===== src/rtl/wb_port_arbiter.sv =====
// Register-file write-port arbiter: the writeback stage shares the port with buffered MDU results,
// and a one-cycle stall request forces a starved MDU result through.
module wb_port_arbiter #(
   parameter int unsigned DATA_WIDTH   = 32,
   parameter int unsigned BUF_DEPTH    = 2,
   parameter int unsigned STARVE_LIMIT = 4
) (
   input  logic                  clk,
   input  logic                  rst,
   input  logic                  W_RegWrite,
   input  logic [4:0]            W_rd,
   input  logic [DATA_WIDTH-1:0] W_result,
   input  logic                  mdu_valid,
   input  logic [4:0]            mdu_rd,
   input  logic [DATA_WIDTH-1:0] mdu_data,
   output logic                  mdu_ready,
   output logic                  stall_req,
   output logic                  mdu_pending,
   output logic                  rf_we,
   output logic [4:0]            rf_rd,
   output logic [DATA_WIDTH-1:0] rf_wd
);

   localparam int unsigned PTR_W  = $clog2(BUF_DEPTH);
   localparam int unsigned CNT_W  = $clog2(BUF_DEPTH + 1);
   localparam int unsigned WAIT_W = $clog2(STARVE_LIMIT + 1);

   typedef enum logic [1:0] {IDLE, DRAIN, FORCE} state_t;

   logic [4:0]            rd_mem [BUF_DEPTH];
   logic [DATA_WIDTH-1:0] wd_mem [BUF_DEPTH];
   logic [PTR_W-1:0]      wr_ptr, rd_ptr;
   logic [CNT_W-1:0]      count, count_nxt;
   logic [WAIT_W-1:0]     wait_cnt, wait_nxt;
   logic                  stall_nxt;
   logic                  push, pop, wb_ok;
   logic                  grant_we;
   logic [4:0]            grant_rd;
   logic [DATA_WIDTH-1:0] grant_wd;
   state_t                state_c;

   assign mdu_ready   = (count != CNT_W'(BUF_DEPTH));
   assign mdu_pending = (count != '0);
   assign push        = mdu_valid && mdu_ready && (mdu_rd != 5'd0);
   assign wb_ok       = W_RegWrite && (W_rd != 5'd0);

   // State is a pure decode of the registered count and stall pulse
   always_comb begin
      state_c = IDLE;
      if (stall_req)
         state_c = FORCE;
      else if (count != '0)
         state_c = DRAIN;
   end

   always_comb begin
      pop       = 1'b0;
      grant_we  = 1'b0;
      grant_rd  = rf_rd;
      grant_wd  = rf_wd;
      wait_nxt  = wait_cnt;
      stall_nxt = 1'b0;
      case (state_c)
         FORCE: begin
            pop      = 1'b1;
            grant_we = 1'b1;
            grant_rd = rd_mem[rd_ptr];
            grant_wd = wd_mem[rd_ptr];
         end
         DRAIN: begin
            if (wb_ok) begin
               grant_we  = 1'b1;
               grant_rd  = W_rd;
               grant_wd  = W_result;
               if (wait_cnt != WAIT_W'(STARVE_LIMIT))
                  wait_nxt = wait_cnt + WAIT_W'(1);
               stall_nxt = (wait_cnt == WAIT_W'(STARVE_LIMIT - 1));
            end else begin
               pop      = 1'b1;
               grant_we = 1'b1;
               grant_rd = rd_mem[rd_ptr];
               grant_wd = wd_mem[rd_ptr];
            end
         end
         default: begin
            wait_nxt = '0;
            if (wb_ok) begin
               grant_we = 1'b1;
               grant_rd = W_rd;
               grant_wd = W_result;
            end
         end
      endcase
      if (pop)
         wait_nxt = '0;
      case ({push, pop})
         2'b10:   count_nxt = count + CNT_W'(1);
         2'b01:   count_nxt = count - CNT_W'(1);
         default: count_nxt = count;
      endcase
   end

   always_ff @(posedge clk or posedge rst) begin
      if (rst) begin
         wr_ptr    <= '0;
         rd_ptr    <= '0;
         count     <= '0;
         wait_cnt  <= '0;
         stall_req <= 1'b0;
         rf_we     <= 1'b0;
         rf_rd     <= '0;
         rf_wd     <= '0;
      end else begin
         if (push)
            wr_ptr <= wr_ptr + PTR_W'(1);
         if (pop)
            rd_ptr <= rd_ptr + PTR_W'(1);
         count     <= count_nxt;
         wait_cnt  <= wait_nxt;
         stall_req <= stall_nxt;
         rf_we     <= grant_we;
         rf_rd     <= grant_rd;
         rf_wd     <= grant_wd;
      end
   end

   // Storage needs no reset: entries are only read while counted
   always_ff @(posedge clk) begin
      if (push) begin
         rd_mem[wr_ptr] <= mdu_rd;
         wd_mem[wr_ptr] <= mdu_data;
      end
   end

endmodule


===== config.mk =====
export PLATFORM = asap7
export DESIGN_NAME = wb_port_arbiter
export DESIGN_NICKNAME = d
export VERILOG_FILES = /design/src/rtl/wb_port_arbiter.sv
export SDC_FILE = /design/constraint.sdc
export NUM_CORES = 1
export LEC_CHECK = 0
export BUFFER_PORTS_ARGS = -buffer_cell BUFx2_ASAP7_75t_R
export CAP_MARGIN = 20
export CELL_PAD_IN_SITES_DETAIL_PLACEMENT = 1
export CELL_PAD_IN_SITES_GLOBAL_PLACEMENT = 2
export CORE_ASPECT_RATIO = 1.5
export CORE_MARGIN = 2.5
export CORE_UTILIZATION = 37
export CORNER = BC
export DETAILED_ROUTE_END_ITERATION = 10
export GPL_ROUTABILITY_DRIVEN = 0
export GPL_TIMING_DRIVEN = 0
export MAX_ROUTING_LAYER = M5
export PLACE_DENSITY_LB_ADDON = 0.1
export SLEW_MARGIN = 30
export SYNTH_ARGS = -nofsm -noshare
export SYNTH_HDL_FRONTEND = slang
export SYNTH_SLANG_ARGS = --single-unit

===== constraint.sdc =====
# times in ps, capacitances in fF
create_clock -name clk -period 285 [get_ports clk]
set_clock_uncertainty 20 [all_clocks]
set_input_delay 57 -clock clk [delete_from_list [all_inputs] [get_ports clk]]
set_output_delay 57 -clock clk [all_outputs]
set_load 10 [all_outputs]

Yosys cells after proc, flatten, opt, wreduce, memory -nomap -nowiden
Memory sizes are Yosys's and may differ from the RTL's. Index checks and enable logic that the tools add are counted.

Equal/unequal tests: 10. Muxes and demuxes: 21. Reductions and logical operators: 10. Add/sub/neg operators: 5.

Operators by type and width (number): $mux W32 (2); $pmux W32 S2 (1); $mux W5 (2); $pmux W5 S2 (1); $reduce_bool A5 Y1 (2); $mux W3 (3); $ne A3 B3 Y1 const B (3); $mux W1 (8); $pmux W3 S2 (1); $eq A2 B1 Y1 const B (2); $eq A2 B2 Y1 const B (2); $ne A2 B2 Y1 const B (2); $pmux W2 S2 (1); $reduce_bool A2 Y1 (2); $add A3 B1 Y3 const B (1); $eq A3 B2 Y1 const B (1); $logic_and A1 B1 Y1 (3); $reduce_and A3 Y1 (1); $reduce_bool A3 Y1 (1); $add A1 B1 Y1 const B (2); $add A2 B1 Y2 const B (1); $mux W2 (1); $pmux W1 S2 (1); $reduce_or A2 Y1 (1); $sub A2 B1 Y2 const B (1).

Output and inout port bits: 41. Flip-flop bits (word level): 46. Input bits: 78. Word-level logic and storage cells: 56. Memories: 2. Bits in writable memories: 74.

Memory list: wd_mem (depth 2, bits a word 32, rd ports 1, clocked after Yosys merged registers in 0, write ports 1, line 31) `logic [DATA_WIDTH-1:0] wd_mem [BUF_DEPTH];`; rd_mem (depth 2, bits a word 5, rd ports 1, clocked after Yosys merged registers in 0, write ports 1, line 30) `logic [4:0] rd_mem [BUF_DEPTH];`.

Depth between registers and ports, before layout
Gate-level depths: netlist (run 1).

Depth in word-level cells: 7. Gate-level depth with buffers: 8. Depth with buffers taken out: 4.

Worst setup path before layout (run 1)
OpenSTA, ideal clock, no wires.

Path type: register to register. From: register stall_req. To: register rf_wd[10]. Buffers on the path: 2. Clock period less this slack: 224.6 ps. Library setup time: 14.9 ps. Arrival time: 189.7 ps. Slack: 60.4 ps. Required time: 250.1 ps. Cell stages (with the launch flop): 7. Path through: DFFASRHQNx1 > INVx1 > OR2x2 > OR2x2 > BUFx6f > BUFx4f > OA222x2.

Cells in the longest elaborated chain, start to end: 3. Elaborated cells between the ends (all ways): 5. Classes of those cells: eq/ne (2); mux (2); reduce/logical (1).

Ends and longest elaborated chain: start: declaration (line 17) `output logic stall_req,`; start signal: assignment (line 120) `stall_req <= stall_nxt;`; $mux W2 (*) (line 50) `if (stall_req)`; $eq A2 B1 Y1 / $eq A2 B2 Y1 (equally long branches) (line 63) `case (state_c)`; $pmux W32 S2 / $reduce_bool A3 Y1 (equally long branches); end signal: assignment (line 123) `rf_wd <= grant_wd;`; end: declaration (line 21) `output logic [DATA_WIDTH-1:0] rf_wd`.

Every way passes the cells marked *; elsewhere a longest branch is shown, timed or not. A chain may end at the register's enable or synchronous reset.

Worst setup path after layout (run 1)
From: register count[1]. To: output port mdu_pending.

Cells in the longest elaborated chain, start to end: 1.

Ends and longest elaborated chain: start: declaration (line 33) `logic [CNT_W-1:0] count, count_nxt;`; start signal: assignment (line 118) `count <= count_nxt;`; $reduce_bool A2 Y1 (line 43) `assign mdu_pending = (count != '0);`; end: declaration (line 18) `output logic mdu_pending,`.

Every way passes these cells.

==> impl_metrics.env, run 1 <==
export IMPL_timing_fmax_ghz=3.842
export IMPL_r2r_slack_ps=49
export IMPL_utilization=0.4924
export IMPL_initial_core_util=0.3759
export IMPL_nFillCells=1462
export IMPL_first_pass_iters=4
export IMPL_intPower_mw=2.527
export IMPL_combinationalPowerShare=0.499
export IMPL_min_period_over_period=0.9133
export IMPL_die_area_um2=392.3
export IMPL_seqPwrFrac=0.329
export IMPL_switchingPower_mw=1.587
export IMPL_switching_share=0.3858
export IMPL_cts_max_path_buffers=2
export IMPL_max_cap_violations=0
export IMPL_ys_types=34
export IMPL_grt_max_degree=47
export IMPL_worst_slew_pin_transition_ps=162.4
export IMPL_n_antenna_cell=0
export IMPL_area_growth_pct=31.02
export IMPL_holdWs_ps=2.883
export IMPL_cp_start_kind="flop"
export IMPL_fin_setup_tns_ps=0
export IMPL_fin_nets=881
export IMPL_regArea_um2=39.02
export IMPL_portBuffers=118
export IMPL_synth_seq_area_share=0.4859
export IMPL_vdd_drop_max_mv=6.937
export IMPL_clkPwrFrac=0.172
export IMPL_grt_pass1_wl_mm=3.430
export IMPL_critical_path_endpoint_type="primary output"
export IMPL_grt_pass1_vias=6342
export IMPL_avgSynthCellArea_um2=0.1471
export IMPL_io_pins=119
export IMPL_crit_required_ps=208
export IMPL_vias=6048
export IMPL_grtUsageTotal=0.09130
export IMPL_status="complete, no violations"
export IMPL_synth_area_um2=80.29
export IMPL_worst_hold_path_endpoint="count[1]$_DFFE_PP0P_"
export IMPL_worst_setup_path_type="reg2out"
export IMPL_slew_limit_headroom=0.4925
export IMPL_slew_violations=0
export IMPL_multi_input_area_um2=33.08
export IMPL_setup_violations=0
export IMPL_syn_inst=546
export IMPL_hp_class="in2reg"
export IMPL_cts_tree="done"
export IMPL_arrival_ps=183
export IMPL_cts_sinks=120
export IMPL_clkSlewWorstSetupHoldPaths_ps=11
export IMPL_drive_above_1_share=0.5233
export IMPL_p_per_area_nw_per_um2=39110
export IMPL_drc_errors=0
export IMPL_reg2reg_from="count[1]$_DFFE_PP0P_"
export IMPL_whs_path_depth=3
export IMPL_post_dp_hpwl_mm=1.653
export IMPL_worstRegToRegCells=5
export IMPL_leakage_nw=54.91
export IMPL_final_hold_viol_count=0
export IMPL_drtIter0Drc=110
export IMPL_dp_cells=841
export IMPL_cts_repair_resized=0
export IMPL_instances_no_fill=948
export IMPL_rsz0062_at_grt="no"
export IMPL_routed_via_density=6.380
export IMPL_final_cell_mix="220 x BUFx2, 81 x INVx1, 74 x OA21x2, 74 x DFFHQNx1"
export IMPL_wl_mm=2.264
export IMPL_htree_levels=4
export IMPL_clk_insertion_delay_late_ps=62
export IMPL_antenna_left=0
export IMPL_std_cell_rows=66
export IMPL_cts_inserted_buffers=17
export IMPL_core_region_area_um2=213.6
export IMPL_clockRootBuffer="BUFx4"
export IMPL_die_width_um=17.03
export IMPL_power_mw=4.114
export IMPL_yosys_register_bits=120
export IMPL_wl_per_cell_um=2.388
export IMPL_grt_overflow=0
export IMPL_mostFrequentLayoutCell="BUFx2"
export IMPL_timing_rr_end="wd_mem[1][26]$_DFFE_PP_"
export IMPL_fin_crit_ps=260.3
export IMPL_hp_start="mdu_valid"
export IMPL_cp_max_fo=7
export IMPL_die_y_um=23.04
export IMPL_ys_warn_count=1
[layer usage]
layer  vias to the layer above  track usage  wire [um]
M3                         249       0.1523       1151
M4                          85      0.03155        203
M6                           0            -          0
M2                        3356       0.1277        783
M7                           -            -          0
M5                           0      0.02830        125
M1                        2358            -          -
[cell type report]
cell class / count / share of cell area
Timing Repair Buffer: 193 / 0.1337
Buffer: 45 / 0.04283
Clock inverter: 5 / 0.003604
Tap cell: 132 / 0.03659
Clock buffer: 27 / 0.04394
Tie cell: 46 / 0.01913
Inverter: 83 / 0.03479
Sequential cell: 120 / 0.3709
Multi-Input combinational cell: 297 / 0.3145
[how the worst max path moves through the flow]
stage	startpoint	to
after CTS	count[1]$_DFFE_PP0P_	mdu_pending
after global placement	W_rd[4]	rf_wd[26]$_DFFE_PP0P_
final	count[1]$_DFFE_PP0P_	mdu_pending
after floorplan	stall_req$_DFF_PP0_	rf_wd[10]$_DFFE_PP0P_
after detailed placement	W_rd[4]	rf_wd[26]$_DFFE_PP0P_
after global routing	count[1]$_DFFE_PP0P_	mdu_pending
[synthesized netlist by cell type]
cell	number	area share
TIEHIx1	1	0.00054
INVx1	82	0.045
NOR2x1	3	0.0033
AND2x2	1	0.0011
NOR3x1	1	0.0020
DFFASRHQNx1	46	0.22
NAND2x1	40	0.044
OA211x2	2	0.0029
BUFx2	25	0.023
OR2x2	2	0.0022
AO21x1	8	0.0087
OR3x1	39	0.042
INVx2	1	0.00073
BUFx4f	2	0.0029
AND3x1	3	0.0033
AOI21x1	37	0.054
BUFx12f	3	0.0098
BUFx6f	6	0.011
AO21x2	30	0.038
OA21x2	74	0.094
XNOR2x2	3	0.0060
DFFHQNx1	74	0.27
AND4x1	3	0.0038
AND2x4	1	0.0018
XOR2x2	2	0.0040
AO221x1	2	0.0036
AO211x2	2	0.0058
OAI21x1	2	0.0029
NAND2x2	1	0.0018
XNOR2x1	1	0.0022
BUFx3	9	0.0098
OA222x2	36	0.078
OR5x1	3	0.0044
OA33x2	1	0.0018
[sequential cells by signal, indices dropped and copies added (netlist names)]
| signal | cells |
|---|---|
| wd_mem | 64 |
| rf_wd | 32 |
| rd_mem | 10 |
| rf_rd | 5 |
| wait_cnt | 3 |
| count | 2 |
| rd_ptr | 1 |
| rf_we | 1 |
| stall_req | 1 |
| wr_ptr | 1 |
[logic make-up (layout without fill, tap and decap cells)]
family | Yosys count | after routing | share of synthesized area
XOR/XNOR | 6 | 6 | 0.01217
flip-flops | 120 | 120 | 0.4859
buffers and inverters | 128 | 353 | 0.1015
AND/OR/NAND/NOR | 97 | 97 | 0.1097
AO/OA/AOI/OAI | 194 | 194 | 0.2902
other | 1 | 46 | 0.0005448
[power by group through the flow]
stage	registers, mW	clock network (mW)	logic (mW)
after CTS	1.35	0.714	2.07
after floorplan	1.36	0	1.72
final	1.35	0.707	2.05
after detailed placement	1.37	0	2.04
after global routing	1.37	0.734	2.14
after global placement	1.37	0	2.03
[worst max-delay path, stage by stage, from the launching register on]
cell         delay, ps
DFFASRHQNx1         63
NAND2x2             25
BUFx2               31
[metrics by stage]
stage / cell area (um^2) / worst slack, ps
5_1_grt: 105.2 / 17.83
3_5_place_dp: 94.73 / 14.65
4_1_cts: 105.1 / 22.43
3_3_place_gp: 94.71 / 17.33
6_report: 105.2 / 24.71
2_1_floorplan: 82.26 / 60.43
[repair_timing]
item,in CTS,in global routing
endpoints found under the hold margin,74,1
setup buffers,0,0
hold buffers,74,1
No activity file was read; power rests on OpenSTA's default activity.
==> run 2: changes to the inputs <==
--- a/config.mk
+++ b/config.mk
@@ -5,6 +5,7 @@
 export SDC_FILE = /design/constraint.sdc
 export NUM_CORES = 1
 export LEC_CHECK = 0
+export ABC_AREA = 1
 export BUFFER_PORTS_ARGS = -buffer_cell BUFx2_ASAP7_75t_R
 export CAP_MARGIN = 20
 export CELL_PAD_IN_SITES_DETAIL_PLACEMENT = 1
@@ -17,7 +18,7 @@
 export GPL_ROUTABILITY_DRIVEN = 0
 export GPL_TIMING_DRIVEN = 0
 export MAX_ROUTING_LAYER = M5
-export PLACE_DENSITY_LB_ADDON = 0.1
+export PLACE_DENSITY = 0.8
 export SLEW_MARGIN = 30
 export SYNTH_ARGS = -nofsm -noshare
 export SYNTH_HDL_FRONTEND = slang
==> impl_metrics.env, run 2 <==
export IMPL_final_hold_viol_count=0
export IMPL_vdd_drop_max_mv=6.599
export IMPL_synth_ff_type="DFFHQNx1"
export IMPL_yosys_register_bits=120
export IMPL_clockRootBuffer="BUFx4"
export IMPL_syn_inst=592
export IMPL_wl_mm=2.209
export IMPL_cts_tree="done"
export IMPL_antenna_left=0
export IMPL_clkSlewWorstSetupHoldPaths_ps=11
export IMPL_grtUsageTotal=0.08825
export IMPL_synth_seq_area_share=0.4689
export IMPL_initial_core_util=0.3769
export IMPL_highest_layer="M5"
export IMPL_seqPwrFrac=0.325
export IMPL_cp_start_kind="flop"
export IMPL_largest_reg_flops=64
export IMPL_cts_max_path_buffers=2
export IMPL_critPathSlowestCell="DFFASRHQNx1"
export IMPL_worst_slew_pin_transition_ps=162.2
export IMPL_drc_errors=0
export IMPL_crit_required_ps=208
export IMPL_mostFrequentLayoutCell="BUFx2"
export IMPL_vias=6044
export IMPL_grt_max_degree=47
export IMPL_switching_share=0.3857
export IMPL_n_antenna_cell=0
export IMPL_post_dp_hpwl_mm=1.669
export IMPL_critical_path_endpoint_type="primary output"
export IMPL_p_per_area_nw_per_um2=38290
export IMPL_max_cap_violations=0
export IMPL_fin_crit_ps=253.9
export IMPL_async_reset_ff_frac=0.3833
export IMPL_worstPathCellList="NAND2x1 > BUFx2"
export IMPL_avgSynthCellArea_um2=0.1406
export IMPL_switchingPower_mw=1.605
export IMPL_wl_per_cell_um=2.225
export IMPL_combinationalPowerShare=0.483
export IMPL_clkPwrFrac=0.192
export IMPL_slew_violations=0
export IMPL_io_pins=119
export IMPL_ys_warn_count=1
export IMPL_ys_types=28
export IMPL_leakage_nw=62.74
export IMPL_dr_wl_m3_mm=1.119
export IMPL_grt_overflow=0
export IMPL_grt_pass1_vias=6299
export IMPL_drive_above_1_share=0.4482
export IMPL_synthTopCellsByArea="DFFHQNx1 26%, DFFASRHQNx1 21%, NAND2x1 8.8%"
export IMPL_final_cell_mix="213 x BUFx2, 84 x NAND2x1, 74 x DFFHQNx1, 72 x OA21x2, 53 x INVx1"
export IMPL_timing_fmax_ghz=3.939
export IMPL_std_cell_rows=67
export IMPL_setup_violations=0
export IMPL_slew_limit_headroom=0.4933
export IMPL_cts_sinks=120
export IMPL_intPower_mw=2.557
export IMPL_cts_inserted_buffers=17
export IMPL_hp_class="in2reg"
export IMPL_rsz0062_at_grt="no"
export IMPL_nFillCells=1514
export IMPL_m2_length_um=814
export IMPL_synth_top_area_share=0.2593
export IMPL_placed_cell_area_um2=97.70
export IMPL_yosysTopAreaCell="DFFHQNx1"
export IMPL_grt_pass1_wl_mm=3.408
export IMPL_cts_repair_resized=0
export IMPL_die_y_um=23.37
export IMPL_die_area_um2=402.9
export IMPL_core_region_area_um2=220.8
export IMPL_first_pass_iters=3
export IMPL_portBuffers=118
export IMPL_arrival_ps=177
export IMPL_fin_setup_tns_ps=0
export IMPL_reg_top3="wd_mem x64, rf_wd x32, rd_mem x10"
export IMPL_htree_levels=4
export IMPL_final_area_um2=108.7
export IMPL_drtIter0Drc=136
export IMPL_worst_setup_path_type="reg2out"
export IMPL_yosysMostFrequentCell="NAND2x1"
export IMPL_routed_wl_m4_um=168
export IMPL_postCtsSetupBuffers=0
export IMPL_cp_slowest_stage_delay_ps=58
export IMPL_min_period_over_period=0.8907
export IMPL_status="complete, no violations"
export IMPL_area_growth_pct=30.65
export IMPL_die_width_um=17.24
export IMPL_clk_insertion_delay_late_ps=62
export IMPL_synthTopCellsByCount="84 x NAND2x1, 74 x DFFHQNx1, 72 x OA21x2"
export IMPL_synth_area_um2=83.21
export IMPL_fin_nets=925
export IMPL_routed_via_density=6.087
export IMPL_largest_register="wd_mem"
export IMPL_cp_max_fo=4
[run 2: worst paths after layout]
kind | startpoint | cells after the start | end | slack [ps]
setup / recovery | count[0]$_DFFE_PP0P_ | 2 | mdu_pending | 31
setup reg to reg | count[0]$_DFFE_PP0P_ | 6 | rf_wd[17]$_DFFE_PP0P_ | 48
hold / removal | W_rd[0] | 4 | rf_rd[0]$_DFFE_PP0P_ | 3
min in group asynchronous | rst | 2 | rf_wd[12]$_DFFE_PP0P_ | 15
max in group asynchronous | rst | 2 | wait_cnt[0]$_DFFE_PP0P_ | 198
hold reg to reg | wd_mem[0][10]$_DFFE_PP_ | 2 | wd_mem[0][10]$_DFFE_PP_ | 24
[run 2: timing repair]
action / CTS / global route
setup endpoints to repair: 0 / 0
hold buffers: 69 / 4
hold endpoints to repair: 104 / 8
[run 2: logic make-up after synthesis]
kind of cell    after synthesis  synth area share
xor+xnor                      5          0.009637
other cells                   1         0.0005257
buf+inv                      96           0.08551
compound gates              191            0.2415
flops                       120            0.4689
simple gates                179            0.1940
[run 2: power groups by stage]
stage	logic (mW)	registers (mW)	clock network [mW]
detailed placement	2.00	1.37	0
CTS	2.03	1.36	0.808
floorplan	1.69	1.35	0
global placement	1.98	1.37	0
finish	2.01	1.35	0.799
global route	2.10	1.37	0.831
[run 2: final cells by class]
class / count / area (um^2) / share of cell area
sequential: 120 / 39.02 / 0.3589
inverter: 56 / 2.522 / 0.02320
multi-input combinational: 375 / 37.03 / 0.3407
clock buffer: 28 / 5.468 / 0.05030
timing repair buffer: 191 / 13.92 / 0.1281
buffer: 40 / 4.607 / 0.04238
clock inverter: 3 / 0.2187 / 0.002012
tie: 46 / 2.012 / 0.01851
tap: 134 / 3.907 / 0.03594
[run 2: worst max-delay path, delay by kind of cell (launching register included)]
family                 cells  cell delay, ps
buffers and inverters      1              31
flip-flops                 1              58
AND/OR/NAND/NOR            1              25
[run 2: metrics by stage]
| stage | hold slack, ps | power, mW | setup slack (ps) | utilization | cells |
|---|---|---|---|---|---|
| after floorplan | 22.79 | 3.047 | 43.30 | - | 637 |
| after CTS | 0.2839 | 4.196 | 27.65 | 0.4911 | 989 |
| final | 2.518 | 4.162 | 31.14 | 0.4924 | 993 |
| after global placement | 23.83 | 3.345 | 37.14 | 0.4425 | 889 |
| after detailed placement | 24.01 | 3.378 | 35.20 | 0.4425 | 889 |
| after global routing | 0.02080 | 4.303 | 22.83 | 0.4924 | 993 |
[run 2: metal layers]
layer	track usage	up-vias
M3	0.1473	228
M2	0.1254	3348
M5	0.02678	0
M6	-	0
M7	-	-
M1	-	2393
M4	0.02917	75
